**src/rtl/route_lookup_ctrl.sv**
```systemverilog
// route_lookup_ctrl: issues one destination address per request to the TCAM
// route table, waits a bounded window for a match and hands the resolved
// route (or the configured default route) downstream over valid/ready.
// Optional build macro ROUTE_STATS_EN adds saturating hit/miss counters
// with a synchronous clear (stat_clr, stat_hits, stat_misses).
//
// state   | meaning
// --------+------------------------------------------------------------
// S_IDLE  | ready for a request; latches address and tag on req_valid
// S_ISSUE | one-cycle TCAM strobe; wait counter cleared
// S_WAIT  | counting cycles until a TCAM response or the timeout
// S_HOLD  | result presented on res_*; leaves on res_ready
module route_lookup_ctrl #(
  parameter int unsigned TIMEOUT_CYCLES = 8,
  parameter int unsigned TAG_W          = 8
) (
  input  logic             clk,
  input  logic             rst,
  input  logic             req_valid,
  output logic             req_ready,
  input  logic [31:0]      req_dst_ip,
  input  logic [TAG_W-1:0] req_tag,
  output logic [31:0]      tcam_addr,
  output logic             tcam_strobe,
  input  logic             tcam_valid,
  input  logic [31:0]      tcam_next_hop,
  input  logic [3:0]       tcam_if_idx,
  input  logic [7:0]       tcam_prefix_size,
  input  logic [31:0]      cfg_def_next_hop,
  input  logic [3:0]       cfg_def_if_idx,
  output logic             res_valid,
  input  logic             res_ready,
  output logic [31:0]      res_next_hop,
  output logic [3:0]       res_if_idx,
  output logic [7:0]       res_prefix_size,
  output logic             res_hit,
  output logic [TAG_W-1:0] res_tag,
  output logic             busy
`ifdef ROUTE_STATS_EN
  ,
  input  logic             stat_clr,
  output logic [31:0]      stat_hits,
  output logic [31:0]      stat_misses
`endif
);

  typedef enum logic [1:0] {
    S_IDLE  = 2'd0,
    S_ISSUE = 2'd1,
    S_WAIT  = 2'd2,
    S_HOLD  = 2'd3
  } state_t;

  // The counter exits WAIT at this value, so it tops out at LAST_CNT+1 <= 255.
  localparam logic [7:0] LAST_CNT = 8'(TIMEOUT_CYCLES - 1);

  state_t           state_q, state_d;
  logic [31:0]      addr_q, addr_d;
  logic [TAG_W-1:0] tag_q, tag_d;
  logic [7:0]       cnt_q, cnt_d;
  logic [31:0]      nh_q, nh_d;
  logic [3:0]       if_q, if_d;
  logic [7:0]       pfx_q, pfx_d;
  logic             hit_q, hit_d;

  // State and datapath registers, synchronous active-high reset.
  always_ff @(posedge clk) begin
    if (rst) begin
      state_q <= S_IDLE;
      addr_q  <= '0;
      tag_q   <= '0;
      cnt_q   <= '0;
      nh_q    <= '0;
      if_q    <= '0;
      pfx_q   <= '0;
      hit_q   <= 1'b0;
    end else begin
      state_q <= state_d;
      addr_q  <= addr_d;
      tag_q   <= tag_d;
      cnt_q   <= cnt_d;
      nh_q    <= nh_d;
      if_q    <= if_d;
      pfx_q   <= pfx_d;
      hit_q   <= hit_d;
    end
  end

  // Next-state logic; a response in the timeout cycle still counts as a hit.
  always_comb begin
    state_d = state_q;
    case (state_q)
      S_IDLE:  if (req_valid) state_d = S_ISSUE;
      S_ISSUE: state_d = S_WAIT;
      S_WAIT:  if (tcam_valid || (cnt_q == LAST_CNT)) state_d = S_HOLD;
      S_HOLD:  if (res_ready) state_d = S_IDLE;
      default: state_d = S_IDLE;
    endcase
  end

  // Datapath: request capture, wait counter, result selection.
  always_comb begin
    addr_d = addr_q;
    tag_d  = tag_q;
    cnt_d  = cnt_q;
    nh_d   = nh_q;
    if_d   = if_q;
    pfx_d  = pfx_q;
    hit_d  = hit_q;
    case (state_q)
      S_IDLE: begin
        if (req_valid) begin
          addr_d = req_dst_ip;
          tag_d  = req_tag;
        end
      end
      S_ISSUE: cnt_d = '0;
      S_WAIT: begin
        cnt_d = cnt_q + 8'd1;
        if (tcam_valid && (tcam_prefix_size <= 8'd32)) begin
          nh_d  = tcam_next_hop;
          if_d  = tcam_if_idx;
          pfx_d = tcam_prefix_size;
          hit_d = 1'b1;
        end else if (tcam_valid || (cnt_q == LAST_CNT)) begin
          // A prefix longer than 32 bits is malformed and treated as a miss.
          nh_d  = cfg_def_next_hop;
          if_d  = cfg_def_if_idx;
          pfx_d = 8'd0;
          hit_d = 1'b0;
        end
      end
      default: ;
    endcase
  end

  // Outputs decoded from state plus registered result fields.
  always_comb begin
    req_ready       = (state_q == S_IDLE);
    tcam_strobe     = (state_q == S_ISSUE);
    res_valid       = (state_q == S_HOLD);
    busy            = (state_q != S_IDLE);
    tcam_addr       = addr_q;
    res_next_hop    = nh_q;
    res_if_idx      = if_q;
    res_prefix_size = pfx_q;
    res_hit         = hit_q;
    res_tag         = tag_q;
  end

`ifdef ROUTE_STATS_EN
  logic        hold_entry;
  logic [31:0] hits_q, hits_d;
  logic [31:0] misses_q, misses_d;

  // Saturating counters bumped on entry to HOLD; clear beats increment.
  always_comb begin
    hold_entry = (state_q == S_WAIT) && (state_d == S_HOLD);
    hits_d     = hits_q;
    misses_d   = misses_q;
    if (stat_clr) begin
      hits_d   = '0;
      misses_d = '0;
    end else if (hold_entry) begin
      if (hit_d && (hits_q != 32'hFFFF_FFFF))
        hits_d = hits_q + 32'd1;
      if (!hit_d && (misses_q != 32'hFFFF_FFFF))
        misses_d = misses_q + 32'd1;
    end
  end

  // Statistics registers.
  always_ff @(posedge clk) begin
    if (rst) begin
      hits_q   <= '0;
      misses_q <= '0;
    end else begin
      hits_q   <= hits_d;
      misses_q <= misses_d;
    end
  end

  assign stat_hits   = hits_q;
  assign stat_misses = misses_q;
`endif

endmodule

```
**config.mk**
```make
export PLATFORM = asap7
export DESIGN_NAME = route_lookup_ctrl
export DESIGN_NICKNAME = d
export VERILOG_FILES = /design/src/rtl/route_lookup_ctrl.sv
export SDC_FILE = /design/constraint.sdc
export NUM_CORES = 1
export LEC_CHECK = 0
export BUFFER_PORTS_ARGS = -buffer_cell BUFx2_ASAP7_75t_R
export CORE_ASPECT_RATIO = 0.8
export CORE_UTILIZATION = 55
export CORNER = BC
export CTS_BUF_LIST = BUFx4_ASAP7_75t_R BUFx8_ASAP7_75t_R
export DETAILED_ROUTE_END_ITERATION = 7
export HOLD_SLACK_MARGIN = 8.0
export PLACE_DENSITY = 0.94
export SLEW_MARGIN = 40
export SYNTH_ARGS = -nofsm -noshare
export SYNTH_HDL_FRONTEND = slang
export SYNTH_SLANG_ARGS = --single-unit
```
**constraint.sdc**
```tcl
# times in ps, capacitances in fF
create_clock -name clk -period 360 [get_ports clk]
set_clock_uncertainty 15 [all_clocks]
set_input_delay 18 -clock clk [delete_from_list [all_inputs] [get_ports clk]]
set_output_delay 18 -clock clk [all_outputs]
set_load 1 [all_outputs]
```
==> flow_summary.ini, run 1 <==
[global_routing]
grt_use_m3 = 0.3024
grt_usage = 0.1407
grt-busiest-layer = M3
grt_first_pass_wirelength_um = 3135
gr-total-overflow = 0
grt_max_degree = 44
gr-usage-m2 = 0.2755
grtUsagem4 = 0.04219
grt_pass1_vias = 6722

[worst_setup_path]
cp_cell_sequence = INVx1 > AND2x2 > NAND2x1 > BUFx3 > OA211x2 > BUFx2
reg2reg_to = res_next_hop[11]$_SDFFE_PP0P_
critPathLaunchType = flop
cp_max_fo = 37
r2r_cells = 6
reg2reg_slack_ps = 113
cp_top_family = buffers and inverters
slowest_stage = DFFHQNx1
endpoint_kind = flop
cp.arrival_ps = 273
crit_buf_inv = 3
cp.required_ps = 387
worst-setup-path-type = reg2reg
slowest_delay_ps = 56
r2r-start = state_q[1]$_SDFFE_PP0P_

[timing]
min_period_ps = 246.6
tns_ps = 0
slew_violations = 0
fmax_ghz = 4.054
final.period_utilization = 0.6851
final-setup-viol-count = 0
rsz0062_at_grt = false
slew_headroom = 0.4916
finalHoldViolations = 0
tightest_slew_ps = 162.7

[place]
post-dp-hpwl_um = 1308
io_buffers = 211
place_congestion = 0.5850

[synthesis]
ys.flop_type = DFFHQNx1
synth_largest_area_cell = DFFHQNx1
ys_top_cells_by_area = DFFHQNx1 40%, OA211x2 13%, AO21x1 9.9%
yosys.area.top_type_share = 0.4005
synth_cells = 552
syn_area_per_cell_um2 = 0.1227
async_flop_share = 0
ys_types = 25
yosysWarnings = 1
syn_area_um2 = 67.71
ys_ff_latch = 93
yosysSeqAreaShare = 0.4005

[die]
initial_core_util = 0.5633
die_h_um = 11.92
dieArea_um2 = 171.8
die_x_um = 14.41
rows = 36
coreArea_um2 = 120.2
io_pins = 214

[layout]
antenna_cells = 0
fin_util = 0.8491
regArea_um2 = 27.12
final_layout_size_suffix_gt1_frac = 0.6018
final_nets = 1112
layout_commonest_cell = BUFx2
layout_common_cells = 476 x BUFx2, 96 x INVx1, 93 x DFFHQNx1
fillers = 417
multiInputGateArea_um2 = 31.46
area_growth_pct = 50.73

[worst_hold_path]
min-delay-start = tcam_next_hop[16]
hold_end = res_next_hop[16]$_SDFFE_PP0P_
holdPathStages = 5
hp-class = in2reg

[cts]
cts_sinks = 93
ctsResizeCount = 0
cts_max_path_buffers = 2
numCtsBuffers = 9
insertion_delay_ps = 48
clk_pin_slew_ps = 22
clockRootBuffer = BUFx4
cts_tree = done
cts_htree_levels = 3

[detailed_routing]
drtAntennaViolNets = 0
m4_length_um = 334
routed_wl_um = 2359
wl_m2_um = 636
vias_per_cell = 7.429
firstDrtPassIters = 4
vias = 7904
wl_per_cell_um = 2.217
wl_m3_um = 1189
first_iter_violations = 237
drc = 0

[power_and_ir_drop]
cellLeakagePower_uw = 0.06069
max-vdd-ir-drop_mv = 3.885
pwr_density_cell_nw_per_um2 = 9597

[job]
drv_cap = 0

[status]
outcome = completed
registers in the layout (all words and copies together), names as in the netlist:
register / cells
res_tag: 8
res_prefix_size: 6
res_if_idx: 4
res_next_hop: 32
tcam_addr: 32
cnt_q: 8
res_hit: 1
state_q: 2
area by class of cell:
class	instances	area share
multi-input combinational	299	0.3083
tap	72	0.02057
tie	2	0.0008571
sequential	93	0.2657
clock inverter	6	0.004429
inverter	97	0.04171
timing repair buffer	485	0.3477
clock buffer	10	0.01071
logic make-up (layout without fill, tap and decap cells):
logic type / count (synthesis) / in the layout / synth area share
AND/OR/NAND/NOR: 79 / 79 / 0.1161
AO/OA/AOI/OAI: 220 / 220 / 0.3486
flip-flops: 93 / 93 / 0.4005
buffers and inverters: 159 / 598 / 0.1342
other: 1 / 2 / 0.0006460
cell usage after synthesis (5+ instances only):
| master | count |
|---|---|
| AO32x1 | 36 |
| AOI21x1 | 12 |
| INVx1 | 97 |
| NAND2x1 | 7 |
| OA211x2 | 78 |
| BUFx2 | 56 |
| DFFHQNx1 | 93 |
| AND4x1 | 41 |
| AO21x1 | 77 |
| AND5x1 | 6 |
| OA21x2 | 11 |
| AND3x1 | 9 |
| OR3x1 | 5 |
worst max path at each step:
stage | start | endpoint | cells past startpoint
4_1_cts | state_q[1]$_SDFFE_PP0P_ | res_next_hop[28]$_SDFFE_PP0P_ | 6
2_1_floorplan | state_q[1]$_SDFFE_PP0P_ | res_if_idx[1]$_SDFFE_PP0P_ | 6
5_1_grt | state_q[1]$_SDFFE_PP0P_ | res_next_hop[11]$_SDFFE_PP0P_ | 6
6_report | state_q[1]$_SDFFE_PP0P_ | res_next_hop[11]$_SDFFE_PP0P_ | 6
3_5_place_dp | tcam_valid | res_prefix_size[5]$_SDFFE_PP0P_ | 6
3_3_place_gp | tcam_valid | res_prefix_size[5]$_SDFFE_PP0P_ | 6
where the power goes:
group / internal, µW / switching [µW]
registers: 429 / 11.2
clock network: 81.3 / 139
logic: 179 / 139
total: 690 / 289
layer usage:
| metal | share of wire | up-vias |
|---|---|---|
| M7 | 0 | - |
| M6 | 0 | 0 |
| M5 | 0.084 | 4 |
| M4 | 0.14 | 224 |
| M3 | 0.50 | 925 |
| M2 | 0.27 | 3884 |
| M1 | - | 2867 |
worst min-delay path, stage by stage:
cell and delay (ps):
BUFx2 11, AND4x1 11, AO32x1 12, BUFx2 12
OA211x2 21
metrics by stage:
stage	cell area, µm²	instances	worst slack (ps)	hold WS [ps]	total power [µW]
after detailed placement	81.18	783	110.8	19.30	686.5
after floorplan	67.75	553	168.9	4.109	616.8
final	102.1	1064	113.4	7.770	979.5
after global placement	81.18	783	114.6	19.60	682.6
after global routing	102.1	1064	109.7	7.352	999.3
after CTS	94.54	961	119.7	-12.23	937.1
repair_timing:
item	4_1_cts	5_1_grt
setup buffers	0	0
hold buffers	162	103
endpoints found under the hold margin	88	41
Power figures use the tool's default switching activity.
==> run 2: changes to the inputs <==
- CORE_UTILIZATION: 55 -> 46
- PLACE_DENSITY: 0.94 -> 0.84
- clock period: 360 -> 212 ps (I/O delays scaled with it)
==> flow_summary.ini, run 2 (synthesis results as in run 1) <==
[layout]
antenna_cells = 0
area_growth_pct = 61.26
layout_commonest_cell = BUFx2
multiInputGateArea_um2 = 31.46
final_layout_size_suffix_gt1_frac = 0.6332
final_nets = 1197
regArea_um2 = 27.13
fillers = 596
layout_common_cells = 546 x BUFx2, 97 x INVx1, 92 x DFFHQNx1

[power_and_ir_drop]
p_seq_frac = 0.434
comb_power_share = 0.336
p_int_uw = 1221
power.switching_uw = 500.1
cellLeakagePower_uw = 0.06613
max-vdd-ir-drop_mv = 6.449
switching_share = 0.2906
pwr_density_cell_nw_per_um2 = 15760
clock_power_share = 0.230

[worst_setup_path]
cp_max_fo = 36
worst-setup-path-type = reg2reg
cp.required_ps = 239
endpoint_kind = flop
critPathLaunchType = flop
cp.arrival_ps = 242

[timing]
fmax_ghz = 4.657
final-setup-viol-count = 1
slew_headroom = 0.6950
tightest_slew_ps = 97.61
slew_violations = 0
fin_ws_ps = -2.751
finalHoldViolations = 0
tns_ps = -2.751
min_period_ps = 214.8
final.period_utilization = 1.013

[cts]
clk_pin_slew_ps = 22
insertion_delay_ps = 49
clockRootBuffer = BUFx4
cts_sinks = 93
numCtsBuffers = 9
cts_tree = done
cts_htree_levels = 3
cts_max_path_buffers = 2

[detailed_routing]
drtAntennaViolNets = 0
routed_wl_um = 2442
drc = 0
wl_m3_um = 1272
wl_m2_um = 695
firstDrtPassIters = 4
wl_per_cell_um = 2.114
vias = 8176
first_iter_violations = 222
m4_length_um = 258
vias_per_cell = 7.079

[die]
coreArea_um2 = 142.2
rows = 39
initial_core_util = 0.4763
io_pins = 214
die_x_um = 15.56
die_h_um = 12.85
dieArea_um2 = 200.0

[global_routing]
grt_first_pass_wirelength_um = 3182
grt_pass1_vias = 6735
gr-total-overflow = 0
grt_max_degree = 48
grt_usage = 0.1212

[status]
violations = negative setup slack
outcome = finished, violations left

[job]
drv_cap = 0

[worst_hold_path]
hp-class = in2reg

[place]
post-dp-hpwl_um = 1325
io_buffers = 211
place_congestion = 0.5829
place_worst_setup_slack_ps = 7.681
## run 2: repair_timing
| item | 4_1_cts | 5_1_grt |
|---|---|---|
| gates resized for setup | 0 | 1 |
| endpoints found under the hold margin | 88 | 84 |
| hold buffers | 165 | 170 |
| setup buffers | 0 | 2 |
| setup endpoints to repair | 0 | 9 |
## run 2: final timing paths
check / start / to / slack, ps / cells past startpoint
worst max-delay path: state_q[1]$_SDFFE_PP0P_ / res_prefix_size[5]$_SDFFE_PP0P_ / -3 / 7
worst min-delay path: tcam_prefix_size[3] / res_prefix_size[3]$_SDFFE_PP0P_ / 12 / 6
worst max register to register: state_q[1]$_SDFFE_PP0P_ / res_prefix_size[5]$_SDFFE_PP0P_ / -3 / 7
worst min register to register: res_prefix_size[1]$_SDFFE_PP0P_ / res_prefix_size[1]$_SDFFE_PP0P_ / 35 / 2
## run 2: metal layers
layer | GRT usage | share of wire
M3 | 0.2538 | 0.52
M2 | 0.2392 | 0.28
M5 | 0.05837 | 0.088
M6 | 0 | 0
M4 | 0.04145 | 0.11
M7 | 0 | 0
## run 2: cell type report
type,count,share of cell area
Clock inverter,5,0.003739
Tie cell,2,0.0008012
Timing Repair Buffer,570,0.3875
Clock buffer,11,0.01162
Sequential cell,93,0.2485
Multi-Input combinational cell,299,0.2882
Inverter,97,0.03886
Tap cell,78,0.02083
## run 2: worst max-delay path: stages, from the launching register on
cell	delay (ps)
DFFHQNx1	46
INVx1	20
AND2x2	22
BUFx6f	21
AND4x1	28
BUFx2	14
OA21x2	15
BUFx2	13
## run 2: power by group through the flow
stage	registers (µW)	logic, µW	clock network (µW)
2_1_floorplan	768	279	0
3_3_place_gp	771	399	0
3_5_place_dp	772	405	0
4_1_cts	746	489	396
5_1_grt	748	598	412
6_report	746	579	396
## run 2: per-stage QoR
step	hold slack (ps)	util	cells	instance area [µm²]	total power, µW
floorplan	-3.291	-	553	67.75	1047
global placement	10.98	0.5832	802	82.90	1170
detailed placement	12.22	0.5832	802	82.90	1176
CTS	-20.41	0.6796	983	96.61	1631
global route	10.53	0.7681	1155	109.2	1759
finish	11.99	0.7681	1155	109.2	1721
==> run 3: changes to the inputs <==
- CORE_ASPECT_RATIO: 0.8 -> 1.4
- RECOVER_POWER: not set -> 50
==> flow_summary.ini, run 3 (synthesis results as in run 1) <==
[global_routing]
grt_max_degree = 48
grt_pass1_vias = 6877
gr-total-overflow = 0
grt_first_pass_wirelength_um = 3309
grt_usage = 0.1273

[timing]
fmax_ghz = 4.835
slew_headroom = 0.7069
finalHoldViolations = 0
rsz0062_at_grt = false
min_period_ps = 206.8
whs_ps = 11.14
tightest_slew_ps = 93.78
final-setup-viol-count = 0
final.period_utilization = 0.9756
slew_violations = 0
tns_ps = 0

[cts]
clockRootBuffer = BUFx4
numCtsBuffers = 9
cts_tree = done
cts_sinks = 93
clk_pin_slew_ps = 21
cts_htree_levels = 3
insertion_delay_ps = 48
cts_max_path_buffers = 2

[detailed_routing]
drc = 0
first_iter_violations = 238
firstDrtPassIters = 4
vias_per_cell = 7.044
drtAntennaViolNets = 0
routed_wl_um = 2617
wl_per_cell_um = 2.227
vias = 8277

[layout]
regArea_um2 = 27.13
area_growth_pct = 61.50
antenna_cells = 0
stdcell_area_um2 = 109.4
fillers = 517
final_nets = 1192
fin_util = 0.7631
final_layout_size_suffix_gt1_frac = 0.6312
layout_commonest_cell = BUFx2
multiInputGateArea_um2 = 31.52
layout_common_cells = 541 x BUFx2, 97 x INVx1, 92 x DFFHQNx1

[worst_setup_path]
critPathLaunchType = flop
endpoint_kind = flop
slowest_stage = DFFHQNx1
worst-setup-path-type = reg2reg
cp_cell_sequence = AND4x1 > AO31x2 > BUFx4f > AO21x1 > OA211x2 > BUFx2
reg2reg_slack_ps = 5
slowest_delay_ps = 49
cp_top_family = compound AO/OA/AOI/OAI gates
cp.required_ps = 238
r2r-start = cnt_q[4]$_SDFFE_PP0P_
r2r_cells = 6
crit_buf_inv = 2
cp.arrival_ps = 233
reg2reg_to = res_next_hop[21]$_SDFFE_PP0P_
cp_max_fo = 33

[die]
initial_core_util = 0.4725
die_h_um = 16.35
dieArea_um2 = 200.4
die_x_um = 12.25
io_pins = 214
rows = 52
coreArea_um2 = 143.3

[status]
outcome = completed

[place]
place_area_um2 = 83.51
place_congestion = 0.6159
post-dp-hpwl_um = 1361
io_buffers = 211

[power_and_ir_drop]
pwr_density_cell_nw_per_um2 = 15630
total_power_uw = 1709
max-vdd-ir-drop_mv = 8.491
cellLeakagePower_uw = 0.06615

[worst_hold_path]
hp-class = in2reg
holdPathStages = 6
hold_end = res_prefix_size[0]$_SDFFE_PP0P_
min-delay-start = tcam_prefix_size[0]

[job]
drv_cap = 0
## run 3: worst max path at each step
stage                            startpoint  slack [ps]  cells after the start                            end
floorplan           state_q[1]$_SDFFE_PP0P_          21                      6     res_if_idx[1]$_SDFFE_PP0P_
global placement      cnt_q[2]$_SDFFE_PP0P_          18                      5  res_next_hop[14]$_SDFFE_PP0P_
detailed placement    cnt_q[2]$_SDFFE_PP0P_          14                      5  res_next_hop[15]$_SDFFE_PP0P_
CTS                 state_q[1]$_SDFFE_PP0P_           1                      5                           busy
global route        state_q[0]$_SDFFE_PP0P_         0.2                      3                    tcam_strobe
finish                cnt_q[4]$_SDFFE_PP0P_           5                      6  res_next_hop[21]$_SDFFE_PP0P_
## run 3: tightest hold or removal path: cells and delay by family
kind	cells	cell delay (ps)
buffers and inverters	3	37
and+or+nand+nor	2	24
AOI/OAI and AO/OA	1	15
## run 3: per-stage QoR
step | setup WS [ps] | std cells
after floorplan | 20.93 | 553
after global placement | 17.97 | 829
after detailed placement | 13.81 | 829
after CTS | 1.065 | 1015
after global routing | 0.2387 | 1175
final | 5.182 | 1175
## run 3: power by group
group	internal (µW)	leakage (µW)	switching [µW]
Sequential	729	0.0152	19.2
Combinational	336	0.0499	254
Clock	129	0.00110	241
## run 3: cell type report
class                      count  area share
tie                            2   0.0008000
timing repair buffer         565      0.3828
clock inverter                 5    0.004133
sequential                    93      0.2481
multi-input combinational    299      0.2883
tap                          104     0.02773
clock buffer                  10    0.009333
inverter                      97     0.03880
## run 3: repair_timing
item | in CTS | in global routing
hold buffers | 171 | 159
setup endpoints to repair | 1 | 12
setup buffers | 0 | 1
hold endpoints to repair | 88 | 74
pin swaps | 0 | 0
resized for setup | 1 | 4
## run 3: routing by layer
metal / GRT usage / wire (µm) / up-vias
M3: 0.2746 / 1369 / 931
M6: 0 / 0 / 0
M1: - / - / 3026
M5: 0.05416 / 180 / 0
M7: 0 / 0 / -
M2: 0.2468 / 702 / 4146
M4: 0.04244 / 365 / 174
